The PDK used here is ASAP7 with modified .lib files: the timing, capacitance and power values were changed, while the .lef, .gds and wire RC files are unchanged. All results below are for the modified .lib, and differ from what the original PDK gives.

--- src/rtl/feedforward_if.sv ---
// Operand/weight inputs and dot-product result of the feed-forward neuron.
// The master drives x/w and observes result/done; the slave is the neuron datapath.
interface feedforward_if;
  logic [31:0] x1, x2, x3, x4;
  logic [31:0] w1, w2, w3, w4;
  logic [31:0] result;
  logic        done;

  modport master (output x1, x2, x3, x4, w1, w2, w3, w4, input result, done);
  modport slave  (input x1, x2, x3, x4, w1, w2, w3, w4, output result, done);
endinterface

--- src/rtl/feedforward.sv ---
// Free-running binary32 dot product x.w using one shared multiplier and adder; 10 cycles/result.
// No backpressure: inputs are sampled in LOAD only, result is published with a one-cycle done pulse.
module feedforward (
  input  logic         clk,
  input  logic         rst_n,
  feedforward_if.slave bus
);
  localparam logic [31:0] QNAN = 32'h7FC0_0000;

  typedef enum logic [3:0] {
    S_LOAD, S_MUL1, S_ADD1, S_MUL2, S_ADD2, S_MUL3, S_ADD3, S_MUL4, S_ADD4, S_OUT
  } state_t;

  state_t             state, state_nxt;
  logic [3:0][31:0]   xr, wr;
  logic [31:0]        prod, acc, result_q;
  logic [31:0]        mul_out, add_out;
  logic               done_q, is_mul, is_add;
  logic [1:0]         sel;

  // value = mag * 2^e0; rounds to 24 significant bits (RNE), then overflow/flush checks
  function automatic logic [31:0] round_pack(input logic s, input logic [63:0] mag, input int e0);
    int          p;
    int          e;
    logic [63:0] m;
    logic [24:0] mant;
    logic [22:0] frac;
    p = 0;
    for (int i = 0; i < 64; i++) if (mag[i]) p = i;
    m    = mag << (63 - p);
    e    = p + e0;
    mant = {1'b0, m[63:40]} + 25'(m[39] & ((|m[38:0]) | m[40]));
    frac = mant[24] ? mant[23:1] : mant[22:0];
    if (mant[24]) e = e + 1;
    if (e > 127)  return {s, 8'hFF, 23'h0};
    if (e < -126) return {s, 31'h0};
    return {s, 8'(e + 127), frac};
  endfunction

  function automatic logic [31:0] fmul(input logic [31:0] a, input logic [31:0] b);
    logic        s, a_zero, b_zero, a_inf, b_inf, a_nan, b_nan;
    logic [47:0] pm;
    s      = a[31] ^ b[31];
    a_zero = (a[30:23] == 8'h00);
    b_zero = (b[30:23] == 8'h00);
    a_inf  = (a[30:23] == 8'hFF) && (a[22:0] == 23'h0);
    b_inf  = (b[30:23] == 8'hFF) && (b[22:0] == 23'h0);
    a_nan  = (a[30:23] == 8'hFF) && (a[22:0] != 23'h0);
    b_nan  = (b[30:23] == 8'hFF) && (b[22:0] != 23'h0);
    if (a_nan || b_nan || (a_inf && b_zero) || (b_inf && a_zero)) return QNAN;
    if (a_inf || b_inf)   return {s, 8'hFF, 23'h0};
    if (a_zero || b_zero) return {s, 31'h0};
    pm = 48'({1'b1, a[22:0]}) * 48'({1'b1, b[22:0]});
    return round_pack(s, {16'h0, pm}, int'(a[30:23]) + int'(b[30:23]) - 300);
  endfunction

  function automatic logic [31:0] fadd(input logic [31:0] a, input logic [31:0] b);
    logic        a_zero, b_zero, a_inf, b_inf, a_nan, b_nan;
    logic [31:0] big, sml;
    logic [63:0] bm, sm_full, sm, sum;
    int          d;
    a_zero = (a[30:23] == 8'h00);
    b_zero = (b[30:23] == 8'h00);
    a_inf  = (a[30:23] == 8'hFF) && (a[22:0] == 23'h0);
    b_inf  = (b[30:23] == 8'hFF) && (b[22:0] == 23'h0);
    a_nan  = (a[30:23] == 8'hFF) && (a[22:0] != 23'h0);
    b_nan  = (b[30:23] == 8'hFF) && (b[22:0] != 23'h0);
    if (a_nan || b_nan || (a_inf && b_inf && (a[31] != b[31]))) return QNAN;
    if (a_inf) return a;
    if (b_inf) return b;
    if (a_zero && b_zero) return {a[31] & b[31], 31'h0};
    if (a_zero) return b;
    if (b_zero) return a;
    if (b[30:0] > a[30:0]) begin big = b; sml = a; end
    else                   begin big = a; sml = b; end
    d       = int'(big[30:23]) - int'(sml[30:23]);
    // 26 extra low bits keep the aligned operand exact for small shifts; bit 0 acts as sticky beyond
    bm      = {14'h0, 1'b1, big[22:0], 26'h0};
    sm_full = {14'h0, 1'b1, sml[22:0], 26'h0};
    if (d >= 63) begin
      sm = 64'd1;
    end else begin
      sm = sm_full >> d;
      if ((sm << d) != sm_full) sm[0] = 1'b1;
    end
    sum = (big[31] == sml[31]) ? bm + sm : bm - sm;
    if (sum == 64'h0) return 32'h0;
    return round_pack(big[31], sum, int'(big[30:23]) - 176);
  endfunction

  always_comb begin
    state_nxt = S_LOAD;
    is_mul    = 1'b0;
    is_add    = 1'b0;
    sel       = 2'd0;
    case (state)
      S_LOAD: state_nxt = S_MUL1;
      S_MUL1: begin state_nxt = S_ADD1; is_mul = 1'b1; sel = 2'd0; end
      S_ADD1: begin state_nxt = S_MUL2; is_add = 1'b1; end
      S_MUL2: begin state_nxt = S_ADD2; is_mul = 1'b1; sel = 2'd1; end
      S_ADD2: begin state_nxt = S_MUL3; is_add = 1'b1; end
      S_MUL3: begin state_nxt = S_ADD3; is_mul = 1'b1; sel = 2'd2; end
      S_ADD3: begin state_nxt = S_MUL4; is_add = 1'b1; end
      S_MUL4: begin state_nxt = S_ADD4; is_mul = 1'b1; sel = 2'd3; end
      S_ADD4: begin state_nxt = S_OUT;  is_add = 1'b1; end
      S_OUT:  state_nxt = S_LOAD;
      default: state_nxt = S_LOAD;
    endcase
  end

  assign mul_out = fmul(xr[sel], wr[sel]);
  assign add_out = fadd(acc, prod);

  always_ff @(posedge clk or negedge rst_n) begin
    if (!rst_n) begin
      state    <= S_LOAD;
      xr       <= '0;
      wr       <= '0;
      prod     <= '0;
      acc      <= '0;
      result_q <= '0;
      done_q   <= 1'b0;
    end else begin
      state  <= state_nxt;
      done_q <= (state == S_OUT);
      if (state == S_LOAD) begin
        xr  <= {bus.x4, bus.x3, bus.x2, bus.x1};
        wr  <= {bus.w4, bus.w3, bus.w2, bus.w1};
        acc <= 32'h0;
      end
      if (is_mul) prod <= mul_out;
      if (is_add) acc  <= add_out;
      if (state == S_OUT) result_q <= acc;
    end
  end

  assign bus.result = result_q;
  assign bus.done   = done_q;
endmodule

--- src/flat_wrapper.sv ---
// flat-port wrapper written by rule: the top's interface ports become plain ports
module feedforward_flat 
  (clk, rst_n, bus_x1, bus_x2, bus_x3, bus_x4, bus_w1, bus_w2, bus_w3, bus_w4, bus_result, bus_done);
  feedforward_if bus_i ();
  input  logic clk;
  input  logic rst_n;
  input wire logic [$bits(bus_i.x1)-1:0] bus_x1;
  input wire logic [$bits(bus_i.x2)-1:0] bus_x2;
  input wire logic [$bits(bus_i.x3)-1:0] bus_x3;
  input wire logic [$bits(bus_i.x4)-1:0] bus_x4;
  input wire logic [$bits(bus_i.w1)-1:0] bus_w1;
  input wire logic [$bits(bus_i.w2)-1:0] bus_w2;
  input wire logic [$bits(bus_i.w3)-1:0] bus_w3;
  input wire logic [$bits(bus_i.w4)-1:0] bus_w4;
  output wire logic [$bits(bus_i.result)-1:0] bus_result;
  output wire logic [$bits(bus_i.done)-1:0] bus_done;
  assign bus_i.x1 = bus_x1;
  assign bus_i.x2 = bus_x2;
  assign bus_i.x3 = bus_x3;
  assign bus_i.x4 = bus_x4;
  assign bus_i.w1 = bus_w1;
  assign bus_i.w2 = bus_w2;
  assign bus_i.w3 = bus_w3;
  assign bus_i.w4 = bus_w4;
  assign bus_result = bus_i.result;
  assign bus_done = bus_i.done;
  feedforward u_core (.clk(clk), .rst_n(rst_n), .bus(bus_i));
endmodule
--- config.mk ---
export PLATFORM = asap7
export DESIGN_NAME = feedforward_flat
export DESIGN_NICKNAME = d
export VERILOG_FILES = /design/src/rtl/feedforward_if.sv /design/src/rtl/feedforward.sv /design/src/flat_wrapper.sv
export SDC_FILE = /design/constraint.sdc
export NUM_CORES = 2
export LEC_CHECK = 0
export ABC_AREA = 1
export CAP_MARGIN = 20
export CORE_AREA = 1.2 1.2 31.1 43.3
export CORNER = WC
export CTS_BUF_LIST = BUFx4_ASAP7_75t_R
export DETAILED_ROUTE_END_ITERATION = 8
export DIE_AREA = 0 0 32.3 44.5
export DONT_BUFFER_PORTS = 1
export HOLD_SLACK_MARGIN = 8.0
export PLACE_DENSITY = 0.84
export SYNTH_ARGS = -nofsm -noshare
export SYNTH_HDL_FRONTEND = slang
export SYNTH_SLANG_ARGS = --single-unit
export WC_NLDM_LIB_FILES = /design/modified/asap7sc7p5t_AO_RVT_SS_nldm_211120.lib /design/modified/asap7sc7p5t_INVBUF_RVT_SS_nldm_220122.lib /design/modified/asap7sc7p5t_OA_RVT_SS_nldm_211120.lib /design/modified/asap7sc7p5t_SIMPLE_RVT_SS_nldm_211120.lib /design/modified/asap7sc7p5t_SEQ_RVT_SS_nldm_220123.lib
--- constraint.sdc ---
# times in ps, capacitances in fF
create_clock -name clk -period 5490 [get_ports clk]
set_input_delay 1098 -clock clk [delete_from_list [all_inputs] [get_ports clk]]
set_output_delay 1098 -clock clk [all_outputs]
set_load 2 [all_outputs]
--- asap7_excerpts/config.mk ---
# From asap7/config.mk (excerpt)
# The design's config.mk overrides what is set with ?=.
export DONT_USE_CELLS          = *x1p*_ASAP7* *xp*_ASAP7*
export DONT_USE_CELLS          += SDF* ICG*
export MIN_ROUTING_LAYER       ?= M2
export MIN_CLK_ROUTING_LAYER   ?= M4
export MAX_ROUTING_LAYER       ?= M7
--- asap7_excerpts/tech.lef ---
# From asap7/lef/asap7_tech_1x_201209.lef (excerpt)
LAYER M2
  TYPE ROUTING ;
  DIRECTION HORIZONTAL ;
  WIDTH 0.018 ;
  PITCH 0.045 0.036 ;
END M2
LAYER M3
  TYPE ROUTING ;
  DIRECTION VERTICAL ;
  PITCH 0.036 ;
  WIDTH 0.018 ;
END M3
LAYER M4
  TYPE ROUTING ;
  DIRECTION HORIZONTAL ;
  PITCH 0.048 ;
  WIDTH 0.024 ;
END M4
LAYER M5
  TYPE ROUTING ;
  DIRECTION VERTICAL ;
  PITCH 0.048 ;
  WIDTH 0.024 ;
END M5
LAYER M6
  TYPE ROUTING ;
  DIRECTION HORIZONTAL ;
  PITCH 0.064 ;
  WIDTH 0.032 ;
END M6
LAYER M7
  TYPE ROUTING ;
  DIRECTION VERTICAL ;
  PITCH 0.064 ;
  WIDTH 0.032 ;
  TYPE ROUTING ;
  DIRECTION VERTICAL ;
END M7
# From asap7/lef/asap7sc7p5t_28_R_1x_220121a.lef (excerpt)
SITE asap7sc7p5t
  CLASS CORE ;
  SIZE 0.054 BY 0.270 ;
END asap7sc7p5t
--- asap7_excerpts/setRC.tcl ---
# From asap7/setRC.tcl (excerpt)
# Resistance in kohm and capacitance in fF, per um of wire. Final timing uses extracted values instead.
set_layer_rc -layer M2 -resistance 4.62311E-02 -capacitance 1.84542E-01
set_layer_rc -layer M3 -resistance 3.63251E-02 -capacitance 1.53955E-01
set_layer_rc -layer M4 -resistance 2.03083E-02 -capacitance 1.89434E-01
set_layer_rc -layer M5 -resistance 1.93005E-02 -capacitance 1.71593E-01
set_layer_rc -layer M6 -resistance 1.18619E-02 -capacitance 1.76146E-01
set_layer_rc -layer M7 -resistance 1.25311E-02 -capacitance 1.47030E-01
set_wire_rc -signal -resistance 3.23151E-02 -capacitance 1.73323E-01
set_wire_rc -clock -resistance 5.13971E-02 -capacitance 1.44549E-01
--- asap7_excerpts/modified/cells.lib ---
/* Modified .lib (not the original ASAP7 values) */
/* Excerpt of the modified library that the flow read. It holds, for a selection of cell families,
   the type with the most instances after synthesis. It also covers part of the worst setup path
   after layout. Delay tables are given for some arcs of that path, cut to the rows and columns near
   its slews and loads. Where several tables fit an arc's edges, the slowest sets its delay; tables
   that set no delay on this path are left out. The other tables are samples, cut to their first
   index points. All files have the units and conditions of the first. Everything else is left out.
   */
/* /design/modified/asap7sc7p5t_AO_RVT_SS_nldm_211120.lib (modified) */
library (asap7sc7p5t_AO_RVT_SS_nldm_211120) {
  delay_model : table_lookup;
  capacitive_load_unit (1,ff);
  leakage_power_unit : "1pW";
  time_unit : "1ps";
  voltage_unit : "1V";
  nom_voltage : 0.63;
  lu_table_template (delay_template_7x7_x1) {
    variable_1 : input_net_transition;
    variable_2 : total_output_net_capacitance;
  }
  cell (AO21x1_ASAP7_75t_R) {
    area : 0.08748;
    leakage_power () {
      value : 2345.49;
    }
    pin (Y) {
      direction : output;
      function : "(A1 * A2) + (B)";
      timing () {
        related_pin : "A1";
        timing_sense : positive_unate;
        timing_type : combinational;
        cell_rise (delay_template_7x7_x1) {
          index_1 ("20, 40");
          index_2 ("5.76, 11.52");
          values ( \
            "49.2986, 78.8114", \
            "52.907, 82.4288" \
          );
        }
      }
    }
    pin (A1) {
      direction : input;
      capacitance : 0.565957;
    }
    pin (A2) {
      direction : input;
      capacitance : 0.581077;
    }
    pin (B) {
      direction : input;
      capacitance : 0.582055;
    }
  }
}
/* /design/modified/asap7sc7p5t_INVBUF_RVT_SS_nldm_220122.lib (modified) */
library (asap7sc7p5t_INVBUF_RVT_SS_nldm_211120) {
  lu_table_template (delay_template_7x7_x1) {
    variable_1 : input_net_transition;
    variable_2 : total_output_net_capacitance;
  }
  cell (BUFx2_ASAP7_75t_R) {
    area : 0.0729;
    leakage_power () {
      value : 3224.89;
    }
    pin (Y) {
      direction : output;
      function : "A";
    }
    pin (A) {
      direction : input;
      capacitance : 0.58754;
    }
  }
  cell (BUFx3_ASAP7_75t_R) {
    area : 0.08748;
    pin (Y) {
      direction : output;
      function : "A";
      timing () {
        related_pin : "A";
        timing_sense : positive_unate;
        timing_type : combinational;
        cell_rise (delay_template_7x7_x1) {
          index_1 ("160, 320");
          index_2 ("23.04, 46.08");
          values ( \
            "122.95, 179.943", \
            "145.329, 202.492" \
          );
        }
      }
    }
    pin (A) {
      direction : input;
      capacitance : 0.68174;
    }
  }
  cell (INVx1_ASAP7_75t_R) {
    area : 0.04374;
    leakage_power () {
      value : 1499.17;
    }
    pin (Y) {
      direction : output;
      function : "!A";
      timing () {
        related_pin : "A";
        timing_sense : negative_unate;
        timing_type : combinational;
        cell_rise (delay_template_7x7_x1) {
          index_1 ("10, 20, 40, 80");
          index_2 ("0.72, 1.44, 2.88, 5.76, 11.52");
          values ( \
            "8.54502, 11.9903, 18.7545, 32.1934, 59.0483", \
            "11.1033, 14.621, 21.4004, 34.8235, 61.6746", \
            "14.7224, 19.5831, 26.9412, 40.4032, 67.1726", \
            "19.5128, 26.2811, 36.4445, 51.4931, 78.3458" \
          );
        }
      }
    }
    pin (A) {
      direction : input;
      capacitance : 0.451437;
    }
  }
}
/* /design/modified/asap7sc7p5t_OA_RVT_SS_nldm_211120.lib (modified) */
library (asap7sc7p5t_OA_RVT_SS_nldm_211120) {
  lu_table_template (delay_template_7x7_x1) {
    variable_1 : input_net_transition;
    variable_2 : total_output_net_capacitance;
  }
  cell (OA21x2_ASAP7_75t_R) {
    area : 0.10206;
    pin (Y) {
      direction : output;
      function : "(A1 * B) + (A2 * B)";
      timing () {
        related_pin : "B";
        timing_sense : positive_unate;
        timing_type : combinational;
        when : "(A1 * !A2)";
        cell_rise (delay_template_7x7_x1) {
          index_1 ("10, 20, 40");
          index_2 ("1.44, 2.88");
          values ( \
            "38.9551, 45.8365", \
            "41.9332, 48.8278", \
            "47.8231, 54.7137" \
          );
        }
      }
    }
    pin (A1) {
      direction : input;
      capacitance : 0.441184;
    }
    pin (A2) {
      direction : input;
      capacitance : 0.466915;
    }
    pin (B) {
      direction : input;
      capacitance : 0.457183;
    }
  }
  cell (OAI21x1_ASAP7_75t_R) {
    area : 0.11664;
    leakage_power () {
      value : 2730.17;
    }
    pin (Y) {
      direction : output;
      function : "(!A1 * !A2) + (!B)";
    }
    pin (A1) {
      direction : input;
      capacitance : 0.884286;
    }
    pin (A2) {
      direction : input;
      capacitance : 0.751956;
    }
    pin (B) {
      direction : input;
      capacitance : 1.0041;
    }
  }
}
/* /design/modified/asap7sc7p5t_SIMPLE_RVT_SS_nldm_211120.lib (modified) */
library (asap7sc7p5t_SIMPLE_RVT_SS_nldm_211120) {
  lu_table_template (delay_template_7x7_x1) {
    variable_1 : input_net_transition;
    variable_2 : total_output_net_capacitance;
  }
  power_lut_template (power_template_7x7_x1) {
    variable_1 : input_transition_time;
    variable_2 : total_output_net_capacitance;
  }
  cell (AND2x2_ASAP7_75t_R) {
    area : 0.08748;
    leakage_power () {
      value : 3274.77;
    }
    pin (Y) {
      direction : output;
      function : "(A * B)";
    }
    pin (A) {
      direction : input;
      capacitance : 0.362472;
    }
    pin (B) {
      direction : input;
      capacitance : 0.397214;
    }
  }
  cell (AND3x1_ASAP7_75t_R) {
    area : 0.08748;
    pin (Y) {
      direction : output;
      function : "(A * B * C)";
      timing () {
        related_pin : "B";
        timing_sense : positive_unate;
        timing_type : combinational;
        cell_rise (delay_template_7x7_x1) {
          index_1 ("20, 40");
          index_2 ("1.44, 2.88, 5.76");
          values ( \
            "41.939, 51.8863, 70.2843", \
            "46.4843, 56.4158, 74.8382" \
          );
        }
      }
    }
    pin (A) {
      direction : input;
      capacitance : 0.444421;
    }
    pin (B) {
      direction : input;
      capacitance : 0.414018;
    }
    pin (C) {
      direction : input;
      capacitance : 0.413378;
    }
  }
  cell (FAx1_ASAP7_75t_R) {
    area : 0.20412;
    leakage_power () {
      value : 6811.55;
    }
    pin (CON) {
      direction : output;
      function : "(!A * !B) + (!A * !CI) + (!B * !CI)";
      internal_power () {
        related_pin : "CI";
        when : "(!A * B)";
        rise_power (power_template_7x7_x1) {
          index_1 ("5, 10");
          index_2 ("0.72, 1.44, 2.88");
          values ( \
            "0.290335, 0.291369, 0.29273", \
            "0.288565, 0.290351, 0.292052" \
          );
        }
      }
    }
    pin (SN) {
      direction : output;
      function : "(A * B * !CI) + (A * !B * CI) + (!A * B * CI) + (!A * !B * !CI)";
      timing () {
        related_pin : "B";
        timing_sense : non_unate;
        timing_type : combinational;
        cell_fall (delay_template_7x7_x1) {
          index_1 ("40, 80");
          index_2 ("1.44, 2.88, 5.76");
          values ( \
            "115.617, 172.855, 285.737", \
            "131.836, 188.274, 301.233" \
          );
        }
      }
    }
    pin (A) {
      direction : input;
      capacitance : 1.68142;
    }
    pin (B) {
      direction : input;
      capacitance : 1.83977;
    }
    pin (CI) {
      direction : input;
      capacitance : 1.3961;
    }
  }
  cell (NAND2x1_ASAP7_75t_R) {
    area : 0.08748;
    leakage_power () {
      value : 1172.88;
    }
    pin (Y) {
      direction : output;
      function : "(!A) + (!B)";
      timing () {
        related_pin : "B";
        timing_sense : negative_unate;
        timing_type : combinational;
        cell_rise (delay_template_7x7_x1) {
          index_1 ("40, 80, 160");
          index_2 ("1.44, 2.88, 5.76");
          values ( \
            "28.2122, 37.6536, 55.5152", \
            "37.7397, 50.5205, 69.8729", \
            "50.9527, 68.672, 95.2167" \
          );
        }
      }
    }
    pin (A) {
      direction : input;
      capacitance : 1.02664;
    }
    pin (B) {
      direction : input;
      capacitance : 1.02613;
    }
  }
  cell (NOR2x1_ASAP7_75t_R) {
    area : 0.08748;
    leakage_power () {
      value : 2786.21;
    }
    pin (Y) {
      direction : output;
      function : "(!A * !B)";
      timing () {
        related_pin : "A";
        timing_sense : negative_unate;
        timing_type : combinational;
        cell_rise (delay_template_7x7_x1) {
          index_1 ("5, 10, 20");
          index_2 ("0.72, 1.44, 2.88");
          values ( \
            "13.8053, 18.4089, 27.5156", \
            "15.421, 20.0588, 29.2029", \
            "18.2182, 22.8906, 32.0904" \
          );
        }
      }
      internal_power () {
        related_pin : "B";
        rise_power (power_template_7x7_x1) {
          index_1 ("5, 10");
          index_2 ("0.72, 1.44, 2.88");
          values ( \
            "0.31157, 0.316104, 0.318594", \
            "0.303216, 0.308655, 0.313205" \
          );
        }
      }
    }
    pin (A) {
      direction : input;
      capacitance : 0.864989;
    }
    pin (B) {
      direction : input;
      capacitance : 0.879202;
    }
  }
  cell (OR3x1_ASAP7_75t_R) {
    area : 0.08748;
    leakage_power () {
      value : 1490.16;
    }
    pin (Y) {
      direction : output;
      function : "(A) + (B) + (C)";
      timing () {
        related_pin : "A";
        timing_sense : positive_unate;
        timing_type : combinational;
        cell_rise (delay_template_7x7_x1) {
          index_1 ("5, 10, 20");
          index_2 ("0.72, 1.44, 2.88");
          values ( \
            "19.2508, 24.1277, 33.4729", \
            "20.996, 25.8969, 35.2861", \
            "24.4764, 29.3513, 38.6338" \
          );
        }
      }
    }
    pin (A) {
      direction : input;
      capacitance : 0.42836;
    }
    pin (B) {
      direction : input;
      capacitance : 0.398504;
    }
    pin (C) {
      direction : input;
      capacitance : 0.398911;
    }
  }
  cell (TIEHIx1_ASAP7_75t_R) {
    area : 0.04374;
    leakage_power () {
      value : 1.80563;
    }
    pin (H) {
      direction : output;
      function : "1";
    }
  }
  cell (XOR2x2_ASAP7_75t_R) {
    area : 0.16038;
    leakage_power () {
      value : 7274.28;
    }
    pin (Y) {
      direction : output;
      function : "(A * !B) + (!A * B)";
      timing () {
        related_pin : "A";
        timing_sense : negative_unate;
        timing_type : combinational;
        when : "B";
        cell_fall (delay_template_7x7_x1) {
          index_1 ("20, 40");
          index_2 ("1.44, 2.88");
          values ( \
            "42.5663, 46.99", \
            "47.9036, 52.3395" \
          );
        }
      }
    }
    pin (A) {
      direction : input;
      capacitance : 0.660859;
    }
    pin (B) {
      direction : input;
      capacitance : 0.702902;
    }
  }
}
/* /design/modified/asap7sc7p5t_SEQ_RVT_SS_nldm_220123.lib (modified) */
library (asap7sc7p5t_SEQ_RVT_SS_nldm_220123) {
  lu_table_template (delay_template_7x7) {
    variable_1 : input_net_transition;
    variable_2 : total_output_net_capacitance;
  }
  power_lut_template (passive_power_template_7x1) {
    variable_1 : input_transition_time;
  }
  cell (DFFASRHQNx1_ASAP7_75t_R) {
    area : 0.37908;
    leakage_power () {
      value : 7568.3;
    }
    pin (QN) {
      direction : output;
      function : "IQN";
      timing () {
        related_pin : "CLK";
        timing_sense : non_unate;
        timing_type : rising_edge;
        cell_fall (delay_template_7x7) {
          index_1 ("20, 40");
          index_2 ("2.88, 5.76");
          values ( \
            "103.961, 123.479", \
            "110.53, 130.034" \
          );
        }
      }
    }
    pin (CLK) {
      direction : input;
      capacitance : 0.355865;
      internal_power () {
        when : "(!D * !RESETN * !SETN * !QN)";
        rise_power (passive_power_template_7x1) {
          index_1 ("5, 10, 20");
          values ( \
            "0.329015, 0.326579, 0.322719" \
          );
        }
      }
    }
    pin (D) {
      direction : input;
      capacitance : 0.432805;
    }
    pin (RESETN) {
      direction : input;
      capacitance : 0.5773;
    }
    pin (SETN) {
      direction : input;
      capacitance : 0.841656;
    }
    ff (IQN,IQNN) {
      clear : "!SETN";
      clocked_on : "CLK";
      next_state : "!D";
      preset : "!RESETN";
    }
  }
}
(results with the modified .lib)
* The excerpt's cells in the synthesized netlist *
cells by type
  library cell      number  total area (sq um)
  INVx1             1,423   62.242
  NOR2x1            934     81.706
  AO21x1            656     57.387
  NAND2x1           567     49.601
  AND2x2            517     45.227
  FAx1              480     97.978
  DFFASRHQNx1       357     135.332
  BUFx2             286     20.849
  XOR2x2            283     45.388
  OAI21x1           226     26.361
  AND3x1            182     15.921
  OA21x2            105     10.716
  OR3x1             29      2.537
  BUFx3             19      1.662
  TIEHIx1           1       0.044
  other types (43)  1,277   166.912
  all cells         7,342   819.863

* Slew, load and delay along the final worst setup path *
With extracted wires. A load is pins plus wire; the timer also models wire resistance, so a delay can differ from the table's value at that load.

launch
  path kind = register -> register
  clock arrival at the launching flip-flop = 206.8 ps

arc by arc
  library cell     arc        edges         wire delay to the input (ps)  input slew (ps)  fanout  output load (fF)  cell delay (ps)  arrival at the output (ps)
  DFFASRHQNx1      CLK -> QN  rise -> fall  0.0                           33.9             4       3.09              109.9            316.7
  INVx1            A -> Y     fall -> rise  0.2                           59.4             4       2.21              27.5             344.3
  AND3x1           B -> Y     rise -> rise  0.1                           34.3             2       2.31              51.1             395.5
  BUFx5            A -> Y     rise -> rise  0.2                           42.4             51      49.08             110.5            506.3
  BUFx3            A -> Y     rise -> rise  23.9                          199.9            41      39.44             157.4            687.6
  AOI21x1          A2 -> Y    rise -> fall  16.5                          250.6            1       0.51              28.1             732.2
  INVx1            A -> Y     fall -> rise  0.0                           39.9             1       0.63              14.1             746.3
  AO21x1           B -> Y     rise -> rise  0.0                           15.9             2       2.11              26.2             772.6
  NAND2x1          A -> Y     rise -> fall  0.1                           32.9             1       0.65              16.0             788.7
  BUFx2            A -> Y     fall -> fall  0.0                           16.5             25      22.02             94.4             883.2
  NAND2x1          B -> Y     fall -> rise  6.1                           147.1            1       2.12              56.7             946.0
  FAx1             B -> SN    rise -> fall  0.2                           67.1             1       2.15              153.8            1,100.0
  [61 not listed]  --         --            --                            --               --      --                --               --
  AND2x2           B -> Y     rise -> rise  2.1                           107.1            2       1.57              51.5             3,406.2
  AND3x1           A -> Y     rise -> rise  0.2                           21.6             2       1.23              39.8             3,446.2
  AND3x1           A -> Y     rise -> rise  0.1                           26.3             2       1.50              43.1             3,489.3
  AND3x1           A -> Y     rise -> rise  0.1                           29.9             2       2.13              48.5             3,537.9
  XOR2x2           A -> Y     rise -> fall  0.2                           38.8             3       2.01              49.3             3,587.4
  INVx1            A -> Y     fall -> rise  0.2                           21.4             1       0.79              11.7             3,599.2
  OA21x2           B -> Y     rise -> rise  0.1                           13.1             1       0.58              35.8             3,635.1
  AND4x1           A -> Y     rise -> rise  0.0                           17.4             1       0.64              40.0             3,675.1
  AO21x1           A1 -> Y    rise -> rise  0.0                           20.8             11      9.05              64.9             3,740.1
  NAND2x1          B -> Y     rise -> fall  2.6                           113.3            3       1.79              34.6             3,777.3
  INVx1            A -> Y     fall -> rise  0.2                           42.0             9       5.39              38.7             3,816.1
  AO32x1           A2 -> Y    rise -> rise  1.3                           63.2             1       0.65              36.4             3,853.9

at the end point
  data arrival time = 3,853.9 ps
  required time = 5,654.6 ps
  path slack = 1,800.7 ps

(results with the modified .lib)
==> results.md <==
Layout:
- The net count reported at finish is between 8000 and 9000.
- For this run, the share of the core covered by cells in the final layout is 66.4%.
- In the layout the commonest cells are 1438 x INVx1_ASAP7_75t_R, 934 x NOR2x1_ASAP7_75t_R, 655 x AO21x1_ASAP7_75t_R.
- Relative to the synthesized area, the layout overhead comes to 1.00%.
- The library cell used most frequently in the layout, excluding fill and tap cells, is INVx1_ASAP7_75t_R.
- The fraction of layout cells with a size suffix above 1 is 16.8%.
- The finished layout holds between 7000 and 8000 standard cells, fillers aside.
- 0 antenna diodes ended up in the layout.

Synthesis:
- Of all flip-flops after synthesis, the portion carrying an async set or reset was 100%.
- The most frequently used flop master after synthesis is DFFASRHQNx1_ASAP7_75t_R.
- The cell count after synthesis is about 7300.
- The synthesized netlist occupies a cell area of 820 sq um.
- For this run, the number of Yosys warnings is 1.
- The largest total area in the synthesized netlist belongs to DFFASRHQNx1_ASAP7_75t_R.
- Each instance of the synthesized netlist takes up on average between 0.1 and 0.15 sq um.
- After synthesis, the netlist uses 58 different library cells.
- Ranked by total cell area, the synthesized netlist is headed by DFFASRHQNx1_ASAP7_75t_R 17%, FAx1_ASAP7_75t_R 12%, NOR2x1_ASAP7_75t_R 10%.
- The number of register bits inferred by synthesis is 357.
- Summed over its instances, the top area cell type makes up 16.5% of the synthesized netlist area.
- The sequential area share after synthesis is 16.5%.

Placed design:
- Including well taps, the total number of placed cells is 7780.
- During placement, the flow inserted port buffers numbering 0.
- Summed over all nets, the half-perimeter wirelength after detailed placement is 17000 um.
- At the end of routability-driven placement, the weighted congestion stood at 0.675.

Timing:
- The transition at the pin with the smallest max-transition slack is about 340 ps.
- The number of max-slew violations in the final report is 49.
- The post-layout minimum cycle time is 3689 ps.
- The final clock skew is 21.7 ps.
- The number of hold violations in the final report came to 0.
- The final cycle utilization of the critical path is about two thirds.
- The sum of negative setup slack is 0 ps.
- The number of failing setup endpoints in the final timing report is 0.
- For this run, the top clock speed supported by timing is 0.271 GHz.
- Setup repair after global routing left no endpoint under its margin.
- The worst slew margin relative to its limit is -4.93%.
- The final worst hold slack is 86.9 ps.

Global route:
- The first global-routing pass estimated 31300 um of wire.
- Entering global routing, the biggest net connects 201 pins.
- The number of global-route vias before repair is 57600.
- After global routing the overflow that remains totals 0.
- The global-route usage over all layers is between 10% and 20%.

Clock tree:
- The post-CTS setup buffer count is 0.
- Counting along the longest clock path gives a buffer depth of 3.
- The CTS sink count is 357.
- Clock-pin slew was measured on the worst setup and hold paths at 34 ps.
- The number of levels the H-tree was split into is 2.
- Gates resized during post-CTS repair numbered 0.
- The clock insertion delay at the later pin of the skew report is 207 ps.
- The CTS buffer count is 52.
- The cts-stage hold buffer count is 0.
- TritonCTS built the clock tree.
- The root buffer cell is BUFx4_ASAP7_75t_R.

Route:
- In this run the remaining antenna-violating nets after routing total 0.
- Dividing the detail-routed wire length by the instance count gives 2.63 um.
- The detailed router finished its first iteration with 1460 violations.
- In the routed layout, each cell is associated on average with a via count of roughly 7.7.
- The final layout contains routed wiring with a total length of roughly 21000 um.
- The number of iterations in the first detailed-routing pass is 4.
- The count of vias placed by the detailed router is 60800.
- In the routed design, unresolved DRC markers number 0.

Critical path:
- The largest stage delay on the critical path is 157 ps.
- At the worst endpoint, the arrival time is 3854 ps.
- The slack of the worst reg-to-reg path is 1801 ps.
- In this run the critical register-to-register path is captured at u_core.prod[14].
- On the critical path, the stage with the largest delay is an instance of BUFx3_ASAP7_75t_R.
- The setup path with the least slack is of type reg -> reg.
- At the worst endpoint, the required time is 5655 ps.
- The category of the worst setup path launch point is a flip-flop.
- By instance count, the cell type seen most on the critical path is INVx1_ASAP7_75t_R.
- Of all nets on the critical path, the largest fanout is 51.
- In this run the critical register-to-register path is launched from u_core.state[0].
- The worst register-to-register path has a depth of 80.
- The worst setup path is captured at a flip-flop.

Die:
- The die is 44.5 um tall.
- The floorplan has ~160 rows.
- The I/O pin total is 291.
- The die is between 30 and 40 um wide.
- In this run the standard cell core region covers 1250 sq um.
- The die covers about 1400 sq um.
- The initial utilization of the core area, before any placement, comes to 65.7%.

Status:
- The final reports fail on max-slew violations.
- The run finished, with violations left.

Run:
- Max-cap violations in this run came to 0.

Hold path:
- The tightest min-delay check is of the reg -> reg type.
- The hold path startpoint is u_core.prod[24].
- The number of stages on the worst hold path is 1.
- The worst hold path endpoint is u_core.prod[24].
per-stage QoR:
step	instance area (sq um)	setup slack [ps]
after floorplan	835	1778
after global placement	820	1941
after detailed placement	820	1877
after CTS	828	1851
after global routing	828	1658
final	828	1801
logic make-up after synthesis:
| logic type | after synthesis | synth area share (%) |
|---|---|---|
| flops | 357 | 16.5 |
| compound gates | 1843 | 24.6 |
| buf+inv | 1845 | 12.1 |
| simple gates | 2465 | 27.9 |
| other cells | 1 | 0.00534 |
| xor+xnor | 341 | 6.67 |
| fa+ha+maj | 490 | 12.1 |
cells in the mapped netlist (13+ instances only):
library cell	n
XOR2x2_ASAP7_75t_R	283
AND2x2_ASAP7_75t_R	517
AO32x1_ASAP7_75t_R	30
OAI22x1_ASAP7_75t_R	20
AOI211x1_ASAP7_75t_R	46
AO21x1_ASAP7_75t_R	656
INVx2_ASAP7_75t_R	18
AND4x1_ASAP7_75t_R	23
OR3x1_ASAP7_75t_R	29
NOR3x1_ASAP7_75t_R	76
BUFx4_ASAP7_75t_R	14
INVx1_ASAP7_75t_R	1423
XNOR2x2_ASAP7_75t_R	57
NOR2x2_ASAP7_75t_R	25
AOI21x1_ASAP7_75t_R	629
OA211x2_ASAP7_75t_R	22
NAND3x1_ASAP7_75t_R	35
BUFx3_ASAP7_75t_R	19
OR4x1_ASAP7_75t_R	13
OA21x2_ASAP7_75t_R	105
AND3x1_ASAP7_75t_R	182
NAND2x2_ASAP7_75t_R	19
FAx1_ASAP7_75t_R	480
DFFASRHQNx1_ASAP7_75t_R	357
NAND2x1_ASAP7_75t_R	567
BUFx6f_ASAP7_75t_R	24
OAI21x1_ASAP7_75t_R	226
BUFx5_ASAP7_75t_R	27
BUFx2_ASAP7_75t_R	286
AOI22x1_ASAP7_75t_R	72
NOR2x1_ASAP7_75t_R	934
AND5x1_ASAP7_75t_R	21
layer usage:
metal	GRT usage (%)	routed length, um	up-vias
M1	-	-	21700
M2	30.9	5120	33400
M3	38.6	11100	4841
M4	4.37	2510	813
M5	9.27	1880	4
M6	0	8	0
M7	0	0	-
critical path: cells and delay by family, from the launching register on:
| kind | cells | cell delay [ps] |
|---|---|---|
| buffers and inverters | 15 | 674 |
| AO/OA/AOI/OAI | 27 | 927 |
| AND/OR/NAND/NOR | 31 | 1120 |
| adder cells (fa/ha/maj) | 6 | 700 |
| XOR/XNOR | 1 | 49 |
| flip-flops | 1 | 110 |
sequential cells by signal, indices dropped and copies added, names as in the netlist:
register,cells
u_core.prod,32
u_core.xr,128
u_core.wr,128
u_core.bus.done,1
u_core.bus.result,32
u_core.state,4
u_core.acc,32
layout make-up:
cell class              count  area (sq um)
fillers                  6494           419
flip-flops and latches    357           135
clock buffers              58          5.92
well taps                 388          11.3
multi-input cells        5139           585
clock inverters            34          2.17
repair buffers             89          8.22
inverters                1450          64.4
tie cells                 357          15.6
worst max-delay path by stage:
stage                            endpoint  slack, ps       startpoint  depth (start not counted)
after global placement     u_core.prod[7]       1941  u_core.state[0]                         79
after CTS                  u_core.prod[7]       1851  u_core.state[0]                         79
final                     u_core.prod[14]       1801  u_core.state[0]                         80
after detailed placement   u_core.prod[7]       1877  u_core.state[0]                         77
after global routing      u_core.prod[14]       1658  u_core.state[0]                         80
after floorplan           u_core.prod[22]       1778  u_core.state[0]                         86
Power is left out: the tool's default activity adds up to more than one toggle a clock period on the data nets, which glitch-free logic cannot reach.
